<file path="src/rtl/key_debounce.sv">
`default_nettype none
// ============================================================================
// Module   : key_debounce
// Purpose  : Turns one asynchronous, bouncy push-button into a clean
//            debounced level, a one-cycle press pulse (with optional
//            auto-repeat while the key is held) and a one-cycle release
//            pulse.
// Ports    : clk         - clock, rising edge
//            rst_n       - synchronous active-low reset
//            key_in      - raw key (asynchronous), 1 = pressed
//            repeat_en   - enables auto-repeat pulses while held
//            key_level   - debounced key state
//            key_pulse   - one cycle on accepted press and on each repeat
//            key_release - one cycle on accepted release
// Revision : 1.0 - initial release
// ============================================================================
module key_debounce #(
    parameter int DEBOUNCE_CYCLES = 20,
    parameter int REPEAT_DELAY    = 100,
    parameter int REPEAT_PERIOD   = 25,
    parameter int CNT_W           = 16
) (
    input  logic clk,
    input  logic rst_n,
    input  logic key_in,
    input  logic repeat_en,
    output logic key_level,
    output logic key_pulse,
    output logic key_release
);

    localparam logic [1:0] c_idle         = 2'd0;
    localparam logic [1:0] c_press_wait   = 2'd1;
    localparam logic [1:0] c_held         = 2'd2;
    localparam logic [1:0] c_release_wait = 2'd3;

    // Timers compare against "value - 1" because the first stable sample
    // (the transition edge itself) loads the timer with 1.
    localparam logic [CNT_W-1:0] c_deb_last = CNT_W'(DEBOUNCE_CYCLES - 1);
    localparam logic [CNT_W-1:0] c_dly_last = CNT_W'(REPEAT_DELAY - 1);
    localparam logic [CNT_W-1:0] c_per_last = CNT_W'(REPEAT_PERIOD - 1);
    localparam logic [CNT_W-1:0] c_one      = CNT_W'(1);

    logic             r_sync1;
    logic             r_key_s;
    logic [1:0]       r_state;
    logic [CNT_W-1:0] r_timer;
    logic [CNT_W-1:0] r_rpt_cnt;
    logic             r_first_done;
    logic             r_level;
    logic             r_pulse;
    logic             r_release;

    logic [1:0]       w_state_nxt;
    logic [CNT_W-1:0] w_timer_nxt;
    logic [CNT_W-1:0] w_rpt_cnt_nxt;
    logic             w_first_done_nxt;
    logic             w_level_nxt;
    logic             w_pulse_nxt;
    logic             w_release_nxt;
    logic [CNT_W-1:0] w_rpt_thresh;

    // Two-flop synchronizer; only r_key_s is used downstream.
    always_ff @(posedge clk) begin
        if (!rst_n) begin
            r_sync1 <= 1'b0;
            r_key_s <= 1'b0;
        end else begin
            r_sync1 <= key_in;
            r_key_s <= r_sync1;
        end
    end

    // First repeat waits the long delay, subsequent ones the short period.
    assign w_rpt_thresh = r_first_done ? c_per_last : c_dly_last;

    always_comb begin
        w_state_nxt      = r_state;
        w_timer_nxt      = r_timer;
        w_rpt_cnt_nxt    = r_rpt_cnt;
        w_first_done_nxt = r_first_done;
        w_level_nxt      = r_level;
        w_pulse_nxt      = 1'b0;
        w_release_nxt    = 1'b0;

        case (r_state)
            c_idle: begin
                if (r_key_s) begin
                    w_state_nxt = c_press_wait;
                    w_timer_nxt = c_one;
                end
            end

            c_press_wait: begin
                if (!r_key_s) begin
                    w_state_nxt = c_idle;
                end else if (r_timer == c_deb_last) begin
                    w_state_nxt      = c_held;
                    w_level_nxt      = 1'b1;
                    w_pulse_nxt      = 1'b1;
                    w_rpt_cnt_nxt    = '0;
                    w_first_done_nxt = 1'b0;
                end else begin
                    w_timer_nxt = r_timer + c_one;
                end
            end

            c_held: begin
                if (!r_key_s) begin
                    // Repeat counter is left untouched so a rejected
                    // release bounce only delays the next repeat.
                    w_state_nxt = c_release_wait;
                    w_timer_nxt = c_one;
                end else if (!repeat_en) begin
                    w_rpt_cnt_nxt    = '0;
                    w_first_done_nxt = 1'b0;
                end else if (r_rpt_cnt == w_rpt_thresh) begin
                    w_pulse_nxt      = 1'b1;
                    w_rpt_cnt_nxt    = '0;
                    w_first_done_nxt = 1'b1;
                end else begin
                    w_rpt_cnt_nxt = r_rpt_cnt + c_one;
                end
            end

            c_release_wait: begin
                if (r_key_s) begin
                    w_state_nxt = c_held;
                end else if (r_timer == c_deb_last) begin
                    w_state_nxt   = c_idle;
                    w_level_nxt   = 1'b0;
                    w_release_nxt = 1'b1;
                end else begin
                    w_timer_nxt = r_timer + c_one;
                end
            end

            default: begin
                w_state_nxt = c_idle;
                w_level_nxt = 1'b0;
            end
        endcase
    end

    always_ff @(posedge clk) begin
        if (!rst_n) begin
            r_state      <= c_idle;
            r_timer      <= '0;
            r_rpt_cnt    <= '0;
            r_first_done <= 1'b0;
            r_level      <= 1'b0;
            r_pulse      <= 1'b0;
            r_release    <= 1'b0;
        end else begin
            r_state      <= w_state_nxt;
            r_timer      <= w_timer_nxt;
            r_rpt_cnt    <= w_rpt_cnt_nxt;
            r_first_done <= w_first_done_nxt;
            r_level      <= w_level_nxt;
            r_pulse      <= w_pulse_nxt;
            r_release    <= w_release_nxt;
        end
    end

    assign key_level   = r_level;
    assign key_pulse   = r_pulse;
    assign key_release = r_release;

endmodule
`default_nettype wire

</file>
<file path="config.mk">
export PLATFORM = asap7
export DESIGN_NAME = key_debounce
export DESIGN_NICKNAME = d
export VERILOG_FILES = /design/src/rtl/key_debounce.sv
export SDC_FILE = /design/constraint.sdc
export NUM_CORES = 1
export LEC_CHECK = 0
export BUFFER_PORTS_ARGS = -buffer_cell BUFx2_ASAP7_75t_R
export CORE_MARGIN = 1
export CORE_UTILIZATION = 32
export CORNER = TC
export DETAILED_ROUTE_END_ITERATION = 7
export PLACE_DENSITY = 0.53
export SYNTH_ARGS = -nofsm -noshare
export SYNTH_HDL_FRONTEND = slang
export SYNTH_SLANG_ARGS = --single-unit
</file>
<file path="constraint.sdc">
# times in ps, capacitances in fF
create_clock -name clk -period 590 [get_ports clk]
set_clock_uncertainty 15 [all_clocks]
set_input_delay 147.5 -clock clk [delete_from_list [all_inputs] [get_ports clk]]
set_output_delay 147.5 -clock clk [all_outputs]
set_load 10 [all_outputs]
</file>
==> flow_summary_export.csv, run 1 <==
group,metric,value,unit
worst_hold_path,hold_class,"flop to flop",
clock_tree,clock_latency,54,ps
logic_synthesis,ys_ff_latch,40,
clock_tree,cts_setup_buffers,0,
timing,tightestPinTransition,171.5,ps
logic_synthesis,synth_nets,290,
logic_synthesis,yosysTopAreaCell,"DFFHQNx1",
logic_synthesis,synth_cells,286,
routing,wire_per_inst,1.851,µm
final_layout,n_antenna_cell,0,
clock_tree,post_cts_resized,0,
timing,slew-limit-headroom,46.41,%
timing,drv_slew,0,
die,fp.coreArea,107.5,µm²
routing,vias,2542,
die,die_h,12.50,µm
logic_synthesis,yosys-top-cells-area,"DFFHQNx1 (33%), AND4x1 (7.2%), OAI21x1 (5.6%)",
timing,final.setup.worst_slack,215.2,ps
place,portBuffers,6,
critical_path,crit_family,"simple AND/OR/NAND/NOR gates",
die,initial_utilization,32.84,%
routing,drtAntennaViolNets,0,
timing,setup-violations-final,0,
critical_path,worst_path_largest_cell_delay,93,ps
logic_synthesis,synth_top_area_share,33.04,%
routing,via_per_inst,7.140,
clock_tree,cts_tree,"built",
routing,wl,659,µm
grt,grt_pass1_vias,2383,
timing,fmax,2668,MHz
clock_tree,clock_path_buffers,2,
timing,rsz0062_at_grt,"no",
critical_path,startpoint,"r_state[1]",
worst_hold_path,min_path_cells,1,
grt,grt_first_pass_wirelength,1084,µm
critical_path,cp.required,616,ps
critical_path,crit_arrival,401,ps
worst_hold_path,min_from,"r_sync1",
clock_tree,holdBufCountCts,0,
logic_synthesis,yosysSeqAreaShare,33.04,%
critical_path,path_cells,"XOR2x2 -> NAND2x1 -> AO221x1 -> AND4x1",
power_and_ir_drop,leakagePower,32.97,nW
logic_synthesis,synth_cell_type_count,30,
die,die_w,12.50,µm
critical_path,rr_worst_depth,4,
clock_tree,cts_buffers,5,
final_layout,nets,284,
logic_synthesis,netlist_area,35.30,µm²
routing,drt_iter0_markers,57,
final_layout,layout_common_cells,"DFFHQNx1 (40), INVx1 (28), AND4x1 (25), AO21x1 (22), OR3x1 (18)",
clock_tree,clk_pin_slew_worst_paths,36,ps
critical_path,path_buf_inv,0,
routing,drc,0,
clock_tree,htreeDepth,2,
power_and_ir_drop,p_per_area,3513,mW/mm²
die,rows,38,
critical_path,rr_startpoint,"r_state[1]",
critical_path,rrSetupSlack,215,ps
critical_path,cp-start-kind,"flop",
grt,track_usage,5.402,%
critical_path,crit_fanout,21,
clock_tree,cts.sinks,40,
timing,setup_tns,0,ps
final_layout,area_growth,4.668,%
outcome,status,"finished clean",
routing,dr.pass1.iters,3,
logic_synthesis,syn_avg_cell_area,0.1234,µm²
place,dp_hpwl,450.3,µm
final_layout,layout-drive-gt1-share,21.79,%
critical_path,endpoint_kind,"flop",
power_and_ir_drop,vdd_ir_drop_max,0.001174,V
critical_path,timing.rr.end,"r_rpt_cnt[14]",
run,cap_violations,0,
timing,period_share,63.53,%
grt,grt.overflow.total,0,
die,io_pins,7,
grt,grt_max_degree,40,
final_layout,final_common_cell,"DFFHQNx1",
clock_tree,cts_root_buf,"BUFx2",
critical_path,critical_path_class,"flop to flop",
place,gp_congestion,0.4998,
place,dp_slack,217.4,ps
die,dieArea,156.3,µm²
timing,min_period,374.8,ps
logic_synthesis,ys_warn_count,1,
worst_hold_path,hold_end,"r_key_s",
critical_path,crit_slowest_cell,"AO221x1",
timing,hold_viol,0,
## layout make-up
| cell class | count | area, µm² |
|---|---|---|
| fillers | 535 | 70.54 |
| well taps | 76 | 2.216 |
| flip-flops and latches | 40 | 11.66 |
| repair buffers | 6 | 0.4374 |
| clock buffers | 7 | 0.6415 |
| multi-input cells | 199 | 20.76 |
| inverters | 28 | 1.225 |
## cells in the mapped netlist, drive strengths merged
cell type / n
AO31: 3
XOR2: 1
NOR2: 13
OA31: 2
AND5: 4
AOI211: 1
AO32: 4
AND3: 7
INV: 28
AOI21: 2
NAND2: 13
DFFHQN: 40
NOR3: 2
NAND3: 2
XNOR2: 2
AND2: 12
OA21: 5
OAI21: 17
OR3: 18
AND4: 25
OR2: 11
OR4: 14
AO21: 22
OR5: 6
BUF: 19
OA211: 11
AO221: 2
## flip-flops by register name, indices dropped and copies added (netlist names)
| register | flops |
|---|---|
| r_timer | 16 |
| key_pulse | 1 |
| r_state | 2 |
| r_sync1 | 1 |
| key_level | 1 |
| r_key_s | 1 |
| key_release | 1 |
| r_rpt_cnt | 16 |
| r_first_done | 1 |
## cell families (layout without fill, tap and decap cells)
group / after synthesis / count (layout) / synth area share, %
xor gates and xnor gates: 3 / 3 / 1.363
and+or+nand+nor: 127 / 127 / 34.78
DFF: 40 / 40 / 33.04
AOI/OAI and AO/OA: 69 / 69 / 22.68
buffers and inverters: 47 / 41 / 8.137
## how the worst max path moves through the flow
| stage | to | slack (ps) | cells after the start |
|---|---|---|---|
| after CTS | r_rpt_cnt[11] | 214 | 4 |
| after global routing | r_rpt_cnt[15] | 201 | 4 |
| after floorplan | r_rpt_cnt[10] | 273 | 4 |
| final | r_rpt_cnt[14] | 215 | 4 |
| after detailed placement | r_rpt_cnt[14] | 217 | 4 |
| after global placement | r_rpt_cnt[13] | 220 | 4 |
## power breakdown
group	internal (mW)	leakage (nW)	switching, mW	total (mW)
Sequential	0.0798	8.76	0.000515	0.0803
Combinational	0.00184	23.5	0.00357	0.00543
Clock	0.0174	0.716	0.0266	0.0440
## per-stage QoR
step                      hold slack, ps  cell area [µm²]  power [mW]  utilization [%]  cells
after global placement             39.44            36.30     0.08946            33.78    349
after floorplan                    33.86            35.30     0.08917                -    286
final                              36.74            36.95      0.1298            34.37    356
after detailed placement           39.77            36.30     0.08950            33.78    349
after CTS                          39.05            36.95      0.1302            34.37    356
after global routing               40.00            36.95      0.1324            34.37    356
## per-layer routing
metal | GRT usage [%] | routed length (µm)
M2 | 11.83 | 274
M3 | 11.61 | 348
M4 | 1.257 | 23
M5 | 1.354 | 12
M6 | 0 | 0
M7 | 0 | 0
No activity file was read; power rests on OpenSTA's default activity.
==> run 2: changes to the inputs <==
==> constraint.sdc (replaced) <==
# times in ps, capacitances in fF
create_clock -name clk -period 357 [get_ports clk]
set_clock_uncertainty 15 [all_clocks]
set_input_delay 89.25 -clock clk [delete_from_list [all_inputs] [get_ports clk]]
set_output_delay 89.25 -clock clk [all_outputs]
set_load 10 [all_outputs]
==> run 2 against run 1 <==
  * Non-clock buffer count increased by 8
  * Count of clock-buffer cells in the layout decreased by 2
  * Design area increased by 1.9%
  * Critical path type unchanged
  * Combinational power increased by 79%
  * Largest power group unchanged
  * Power increased by 61%
  * Register-to-register slack got worse by 180 ps
  * Routed wire length increased by 2.0%
  * Hold slack got worse by 6.6 ps
  * Die area unchanged
  * Final cell count increased by 2.5%
  * Global-route usage increased by 0.15 points
==> flow_summary_export.csv, run 2 (synthesis gave the netlist of run 1 again) <==
group,metric,value,unit
clock_tree,clk_pin_slew_worst_paths,43,ps
routing,wire_per_inst,1.841,µm
clock_tree,clock_path_buffers,2,
timing,drv_slew,0,
final_layout,area_growth,6.651,%
clock_tree,cts.sinks,40,
clock_tree,clock_latency,58,ps
grt,track_usage,5.551,%
routing,wl,672,µm
grt,m2_usage,12.61,%
worst_hold_path,hold_end,"r_sync1",
power_and_ir_drop,p_per_area,5538,mW/mm²
routing,dr.pass1.iters,4,
routing,via_per_inst,6.910,
timing,fmax,3078,MHz
timing,period_share,91.00,%
worst_hold_path,min_path_cells,2,
clock_tree,htreeDepth,2,
critical_path,crit_fanout,16,
place,portBuffers,6,
place,gp_congestion,0.5204,
final_layout,stdcell_count,365,
place,dp_hpwl,465.1,µm
final_layout,layout-drive-gt1-share,24.22,%
final_layout,reg.largest.list,"r_rpt_cnt: 16 flops, r_timer: 16 flops, r_state: 2 flops",
critical_path,worst_path_largest_cell_delay,81,ps
timing,rsz0062_at_grt,"no",
power_and_ir_drop,vdd_ir_drop_max,0.001451,V
critical_path,endpoint_kind,"flop",
routing,vias,2522,
final_layout,layout_common_cells,"DFFHQNx1 (40), INVx1 (28), AND4x1 (25), AO21x1 (22), OR3x1 (18)",
worst_hold_path,hold_class,"primary input to flop",
timing,setup-violations-final,0,
critical_path,rr_startpoint,"r_timer[0]",
final_layout,nets,292,
critical_path,crit_slowest_cell,"DFFHQNx1",
timing,tightestPinTransition,115.6,ps
critical_path,critical_path_class,"flop to flop",
routing,drc,0,
critical_path,timing.rr.end,"r_rpt_cnt[13]",
place,dp_cells,357,
critical_path,path_cells,"NOR2x1 -> NAND2x1 -> OR3x1 -> AO221x1 -> AND4x1",
timing,min_period,324.9,ps
critical_path,cp-start-kind,"flop",
final_layout,final_common_cell,"DFFHQNx1",
die,die_h,12.50,µm
grt,grt.busiest_layer,"M2",
routing,drtAntennaViolNets,0,
final_layout,fillers,532,
outcome,status,"finished clean",
critical_path,rrSetupSlack,32,ps
grt,grt.overflow.total,0,
die,initial_utilization,32.84,%
routing,drt_iter0_markers,81,
grt,grt_first_pass_wirelength,1113,µm
final_layout,n_antenna_cell,0,
grt,gr-usage-m3,11.27,%
grt,grt_max_degree,21,
critical_path,cp.required,385,ps
timing,setup_tns,0,ps
timing,hold_viol,0,
clock_tree,cts_setup_buffers,0,
critical_path,crit_arrival,352,ps
timing,slew-limit-headroom,63.87,%
die,io_pins,7,
clock_tree,cts_buffers,5,
die,rows,38,
worst_hold_path,min_from,"key_in",
grt,use_m4,1.257,%
power_and_ir_drop,leakagePower,34.48,nW
die,die_w,12.50,µm
clock_tree,holdBufCountCts,0,
clock_tree,post_cts_resized,0,
clock_tree,cts_root_buf,"BUFx2",
run,cap_violations,0,
die,fp.coreArea,107.5,µm²
critical_path,rr_worst_depth,5,
die,dieArea,156.3,µm²
grt,grt_pass1_vias,2354,
clock_tree,cts_tree,"built",
run 2: cell types whose count changed in the layout (fill, tap and decap cells not counted):
cell	previous run	this run
INVx3	0	3
BUFx6f	0	1
BUFx10	1	0
BUFx3	0	7
BUFx2	12	11
run 2: final cells by class:
type | count | area, µm² | share of cell area (%)
Timing Repair Buffer | 14 | 1.196 | 3.176
Clock buffer | 5 | 0.3645 | 0.9682
Multi-Input combinational cell | 199 | 20.76 | 55.15
Clock inverter | 3 | 0.2187 | 0.5809
Tap cell | 76 | 2.216 | 5.887
Inverter | 28 | 1.225 | 3.253
Sequential cell | 40 | 11.66 | 30.98
run 2: critical path: cells and delay by family, from the launching register on:
family | cells | cell delay [ps]
DFF | 1 | 81
and+or+nand+nor | 4 | 136
AOI/OAI and AO/OA | 1 | 75
run 2: how the worst max path moves through the flow:
stage | from | endpoint | slack [ps] | cells past startpoint
after floorplan | r_timer[0] | r_rpt_cnt[10] | 61 | 6
after global placement | r_timer[0] | r_rpt_cnt[10] | 41 | 5
after detailed placement | r_timer[0] | r_rpt_cnt[14] | 38 | 5
after CTS | r_timer[0] | r_rpt_cnt[11] | 31 | 5
after global routing | r_timer[0] | r_rpt_cnt[13] | 19 | 5
final | r_timer[0] | r_rpt_cnt[13] | 32 | 5
run 2: power by group:
part	switching [mW]	leakage [nW]	internal, mW
clock	0.0483	0.571	0.0178
combinational	0.00619	25.1	0.00349
sequential	0.000802	8.76	0.132
total	0.0553	34.5	0.153
run 2: per-layer routing:
layer | routed length, µm | vias up
M1 | - | 1049
M7 | 0 | -
M5 | 16 | 0
M2 | 291 | 1402
M4 | 23 | 16
M3 | 341 | 55
M6 | 0 | 0
run 2: per-stage QoR:
| step | total power [mW] | util [%] | instance area [µm²] | setup slack (ps) | hold slack [ps] |
|---|---|---|---|---|---|
| after detailed placement | 0.1486 | 34.48 | 37.06 | 37.88 | 35.02 |
| after global placement | 0.1485 | 34.48 | 37.06 | 40.89 | 34.08 |
| final | 0.2085 | 35.02 | 37.65 | 32.14 | 30.18 |
| after floorplan | 0.1474 | - | 35.30 | 60.89 | 33.86 |
| after global routing | 0.2134 | 35.02 | 37.65 | 18.73 | 27.28 |
| after CTS | 0.2097 | 35.02 | 37.65 | 31.14 | 27.84 |
==> run 3: changes to the inputs <==
--- a/config.mk
+++ b/config.mk
@@ -5,6 +5,7 @@
 export SDC_FILE = /design/constraint.sdc
 export NUM_CORES = 1
 export LEC_CHECK = 0
+export ABC_AREA = 1
 export BUFFER_PORTS_ARGS = -buffer_cell BUFx2_ASAP7_75t_R
 export CORE_MARGIN = 1
 export CORE_UTILIZATION = 32
==> run 3 against run 2 <==
  * First-iteration DRC count down 28%
  * Synthesized area rose by 13%
  * Via count fell by 1.8%
  * Setup slack better by 24 ps
  * Critical path depth grew 5
  * Synthesized cell count rose by 20%
  * Critical path type unchanged
  * Critical endpoint is now r_rpt_cnt[10]
==> flow_summary_export.csv, run 3 <==
group,metric,value,unit
routing,drc,0,
logic_synthesis,synth_cell_type_count,32,
timing,setup-violations-final,0,
place,gp_congestion,0.4951,
critical_path,cp-start-kind,"flop",
clock_tree,post_cts_resized,0,
logic_synthesis,yosys-top-cells-area,"DFFHQNx1 (29%), NAND2x1 (13%), NOR2x1 (10%)",
timing,fmax,3322,MHz
routing,wire_per_inst,1.521,µm
clock_tree,holdBufCountCts,0,
grt,track_usage,4.992,%
clock_tree,cts_buffers,5,
timing,tightestPinTransition,82.73,ps
critical_path,path_depth,10,
logic_synthesis,synth.most_common_cell,"NAND2x1",
power_and_ir_drop,vdd_ir_drop_max,0.002308,V
routing,dr.pass1.iters,2,
critical_path,crit_slowest_cell,"DFFHQNx1",
timing,rsz0062_at_grt,"no",
timing,hold_viol,0,
logic_synthesis,ys.flop_type,"DFFHQNx1",
final_layout,layout-drive-gt1-share,22.19,%
final_layout,final_util,36.33,%
clock_tree,cts_root_buf,"BUFx4",
timing,setup_tns,0,ps
die,rows,40,
worst_hold_path,min_path_cells,2,
critical_path,path_cells,"NOR2x2 -> NAND2x2 -> NOR2x2 -> NAND2x2 -> AOI21x1 -> BUFx3 -> NAND2x2 -> INVx1 -> AOI21x1 -> NOR2x1",
logic_synthesis,syn_avg_cell_area,0.1162,µm²
clock_tree,cts_setup_buffers,0,
clock_tree,clk_pin_slew_worst_paths,25,ps
grt,grt_first_pass_wirelength,1121,µm
grt,grt_pass1_vias,2490,
routing,drtAntennaViolNets,0,
clock_tree,htreeDepth,2,
critical_path,endpoint_kind,"flop",
clock_tree,clock_path_buffers,2,
final_layout,final_area,43.43,µm²
final_layout,reg.largest.list,"r_rpt_cnt: 16 flops, r_timer: 16 flops, r_state: 2 flops",
routing,drt_iter0_markers,58,
final_layout,n_antenna_cell,0,
clock_tree,cts_tree,"built",
logic_synthesis,yosysSeqAreaShare,29.35,%
critical_path,critical_path_class,"flop to flop",
timing,min_period,301.0,ps
clock_tree,clock_latency,58,ps
clock_tree,cts.sinks,40,
logic_synthesis,synth_cells,342,
routing,via_per_inst,5.679,
critical_path,path_buf_inv,2,
place,dp_hpwl,519.7,µm
routing,vias,2476,
logic_synthesis,yosysTopAreaCell,"DFFHQNx1",
logic_synthesis,synth_top_area_share,29.35,%
timing,slew-limit-headroom,74.15,%
outcome,status,"finished clean",
die,io_pins,7,
die,die_h,13.14,µm
final_layout,layout_common_cells,"NAND2x1 (58), NOR2x1 (46), INVx1 (45), DFFHQNx1 (40), AOI21x1 (28)",
critical_path,rr_worst_depth,10,
die,dieArea,172.8,µm²
timing,period_share,84.32,%
logic_synthesis,ys_warn_count,1,
logic_synthesis,netlist_area,39.75,µm²
critical_path,worst_path_largest_cell_delay,73,ps
final_layout,nets,359,
logic_synthesis,ys_ff_latch,40,
timing,final.setup.worst_slack,55.98,ps
place,dp_slack,54.38,ps
power_and_ir_drop,leakagePower,39.35,nW
grt,grt_max_degree,18,
power_and_ir_drop,p_per_area,5608,mW/mm²
grt,grt.overflow.total,0,
timing,drv_slew,0,
die,die_w,13.14,µm
critical_path,crit_arrival,339,ps
routing,wl,663,µm
die,initial_utilization,33.24,%
final_layout,area_growth,9.281,%
critical_path,crit_family,"simple AND/OR/NAND/NOR gates",
place,post_dp_cell_area,42.40,µm²
worst_hold_path,hold_class,"primary input to flop",
logic_synthesis,synth_common_cells,"NAND2x1 (58), NOR2x1 (46), INVx1 (45)",
logic_synthesis,synth_nets,346,
critical_path,crit_fanout,7,
critical_path,cpMostUsedCell,"NAND2x2",
logic_synthesis,synthArstFlopShare,0,%
die,fp.coreArea,119.6,µm²
final_layout,final_common_cell,"NAND2x1",
run,cap_violations,0,
place,portBuffers,6,
critical_path,cp.required,395,ps
==> run 3: changes by cell type in the layout (fill, tap and decap cells not counted), moves of 10 or more <==
cell	change
NAND2x1	+45
NOR2x1	+33
AOI21x1	+26
AND4x1	-23
INVx1	+17
OR4x1	-12
OR2x2	-11
OA211x2	-10
OR3x1	-10
==> run 3: cells by family after synthesis <==
| family | Yosys count | synth area share, % |
|---|---|---|
| xor+xnor | 7 | 2.861 |
| buf+inv | 59 | 7.887 |
| simple gates | 162 | 39.40 |
| compound gates | 74 | 20.51 |
| flops | 40 | 29.35 |
==> run 3: layout make-up <==
cell class                      count  area (µm²)
Sequential cell                    40       11.66
Tap cell                           80       2.333
Timing Repair Buffer               12      0.9623
Inverter                           53       2.493
Multi-Input combinational cell    243       24.95
Clock buffer                        8       1.035
Fill cell                         623       76.12
==> run 3: metal layers <==
| layer | vias to the layer above | routed length (µm) | track usage [%] | share of wire [%] |
|---|---|---|---|---|
| M7 | - | 0 | 0 | 0 |
| M2 | 1331 | 286 | 10.76 | 43 |
| M1 | 1099 | - | - | - |
| M3 | 36 | 344 | 10.52 | 52 |
| M5 | 0 | 9 | 1.165 | 1.4 |
| M6 | 0 | 0 | 0 | 0 |
| M4 | 10 | 23 | 1.672 | 3.5 |
==> run 3: path summary, 6_finish.rpt <==
path | start | end | slack, ps
worst max-delay path | r_timer[0] | r_rpt_cnt[10] | 56
worst min-delay path | key_in | r_sync1 | 32
worst max register to register | r_timer[0] | r_rpt_cnt[10] | 56
worst min register to register | r_sync1 | r_key_s | 37
==> run 3: power breakdown <==
part | switching [mW] | internal [mW]
logic | 0.00684 | 0.00301
registers | 0.000709 | 0.132
clock network | 0.0469 | 0.0539
==> run 3: per-stage QoR <==
stage / cells / hold slack (ps) / power [mW]
5_1_grt: 436 / 27.39 / 0.2506
2_1_floorplan: 342 / 33.86 / 0.1470
4_1_cts: 436 / 31.20 / 0.2450
6_report: 436 / 31.98 / 0.2436
3_3_place_gp: 428 / 35.88 / 0.1486
3_5_place_dp: 428 / 36.96 / 0.1487
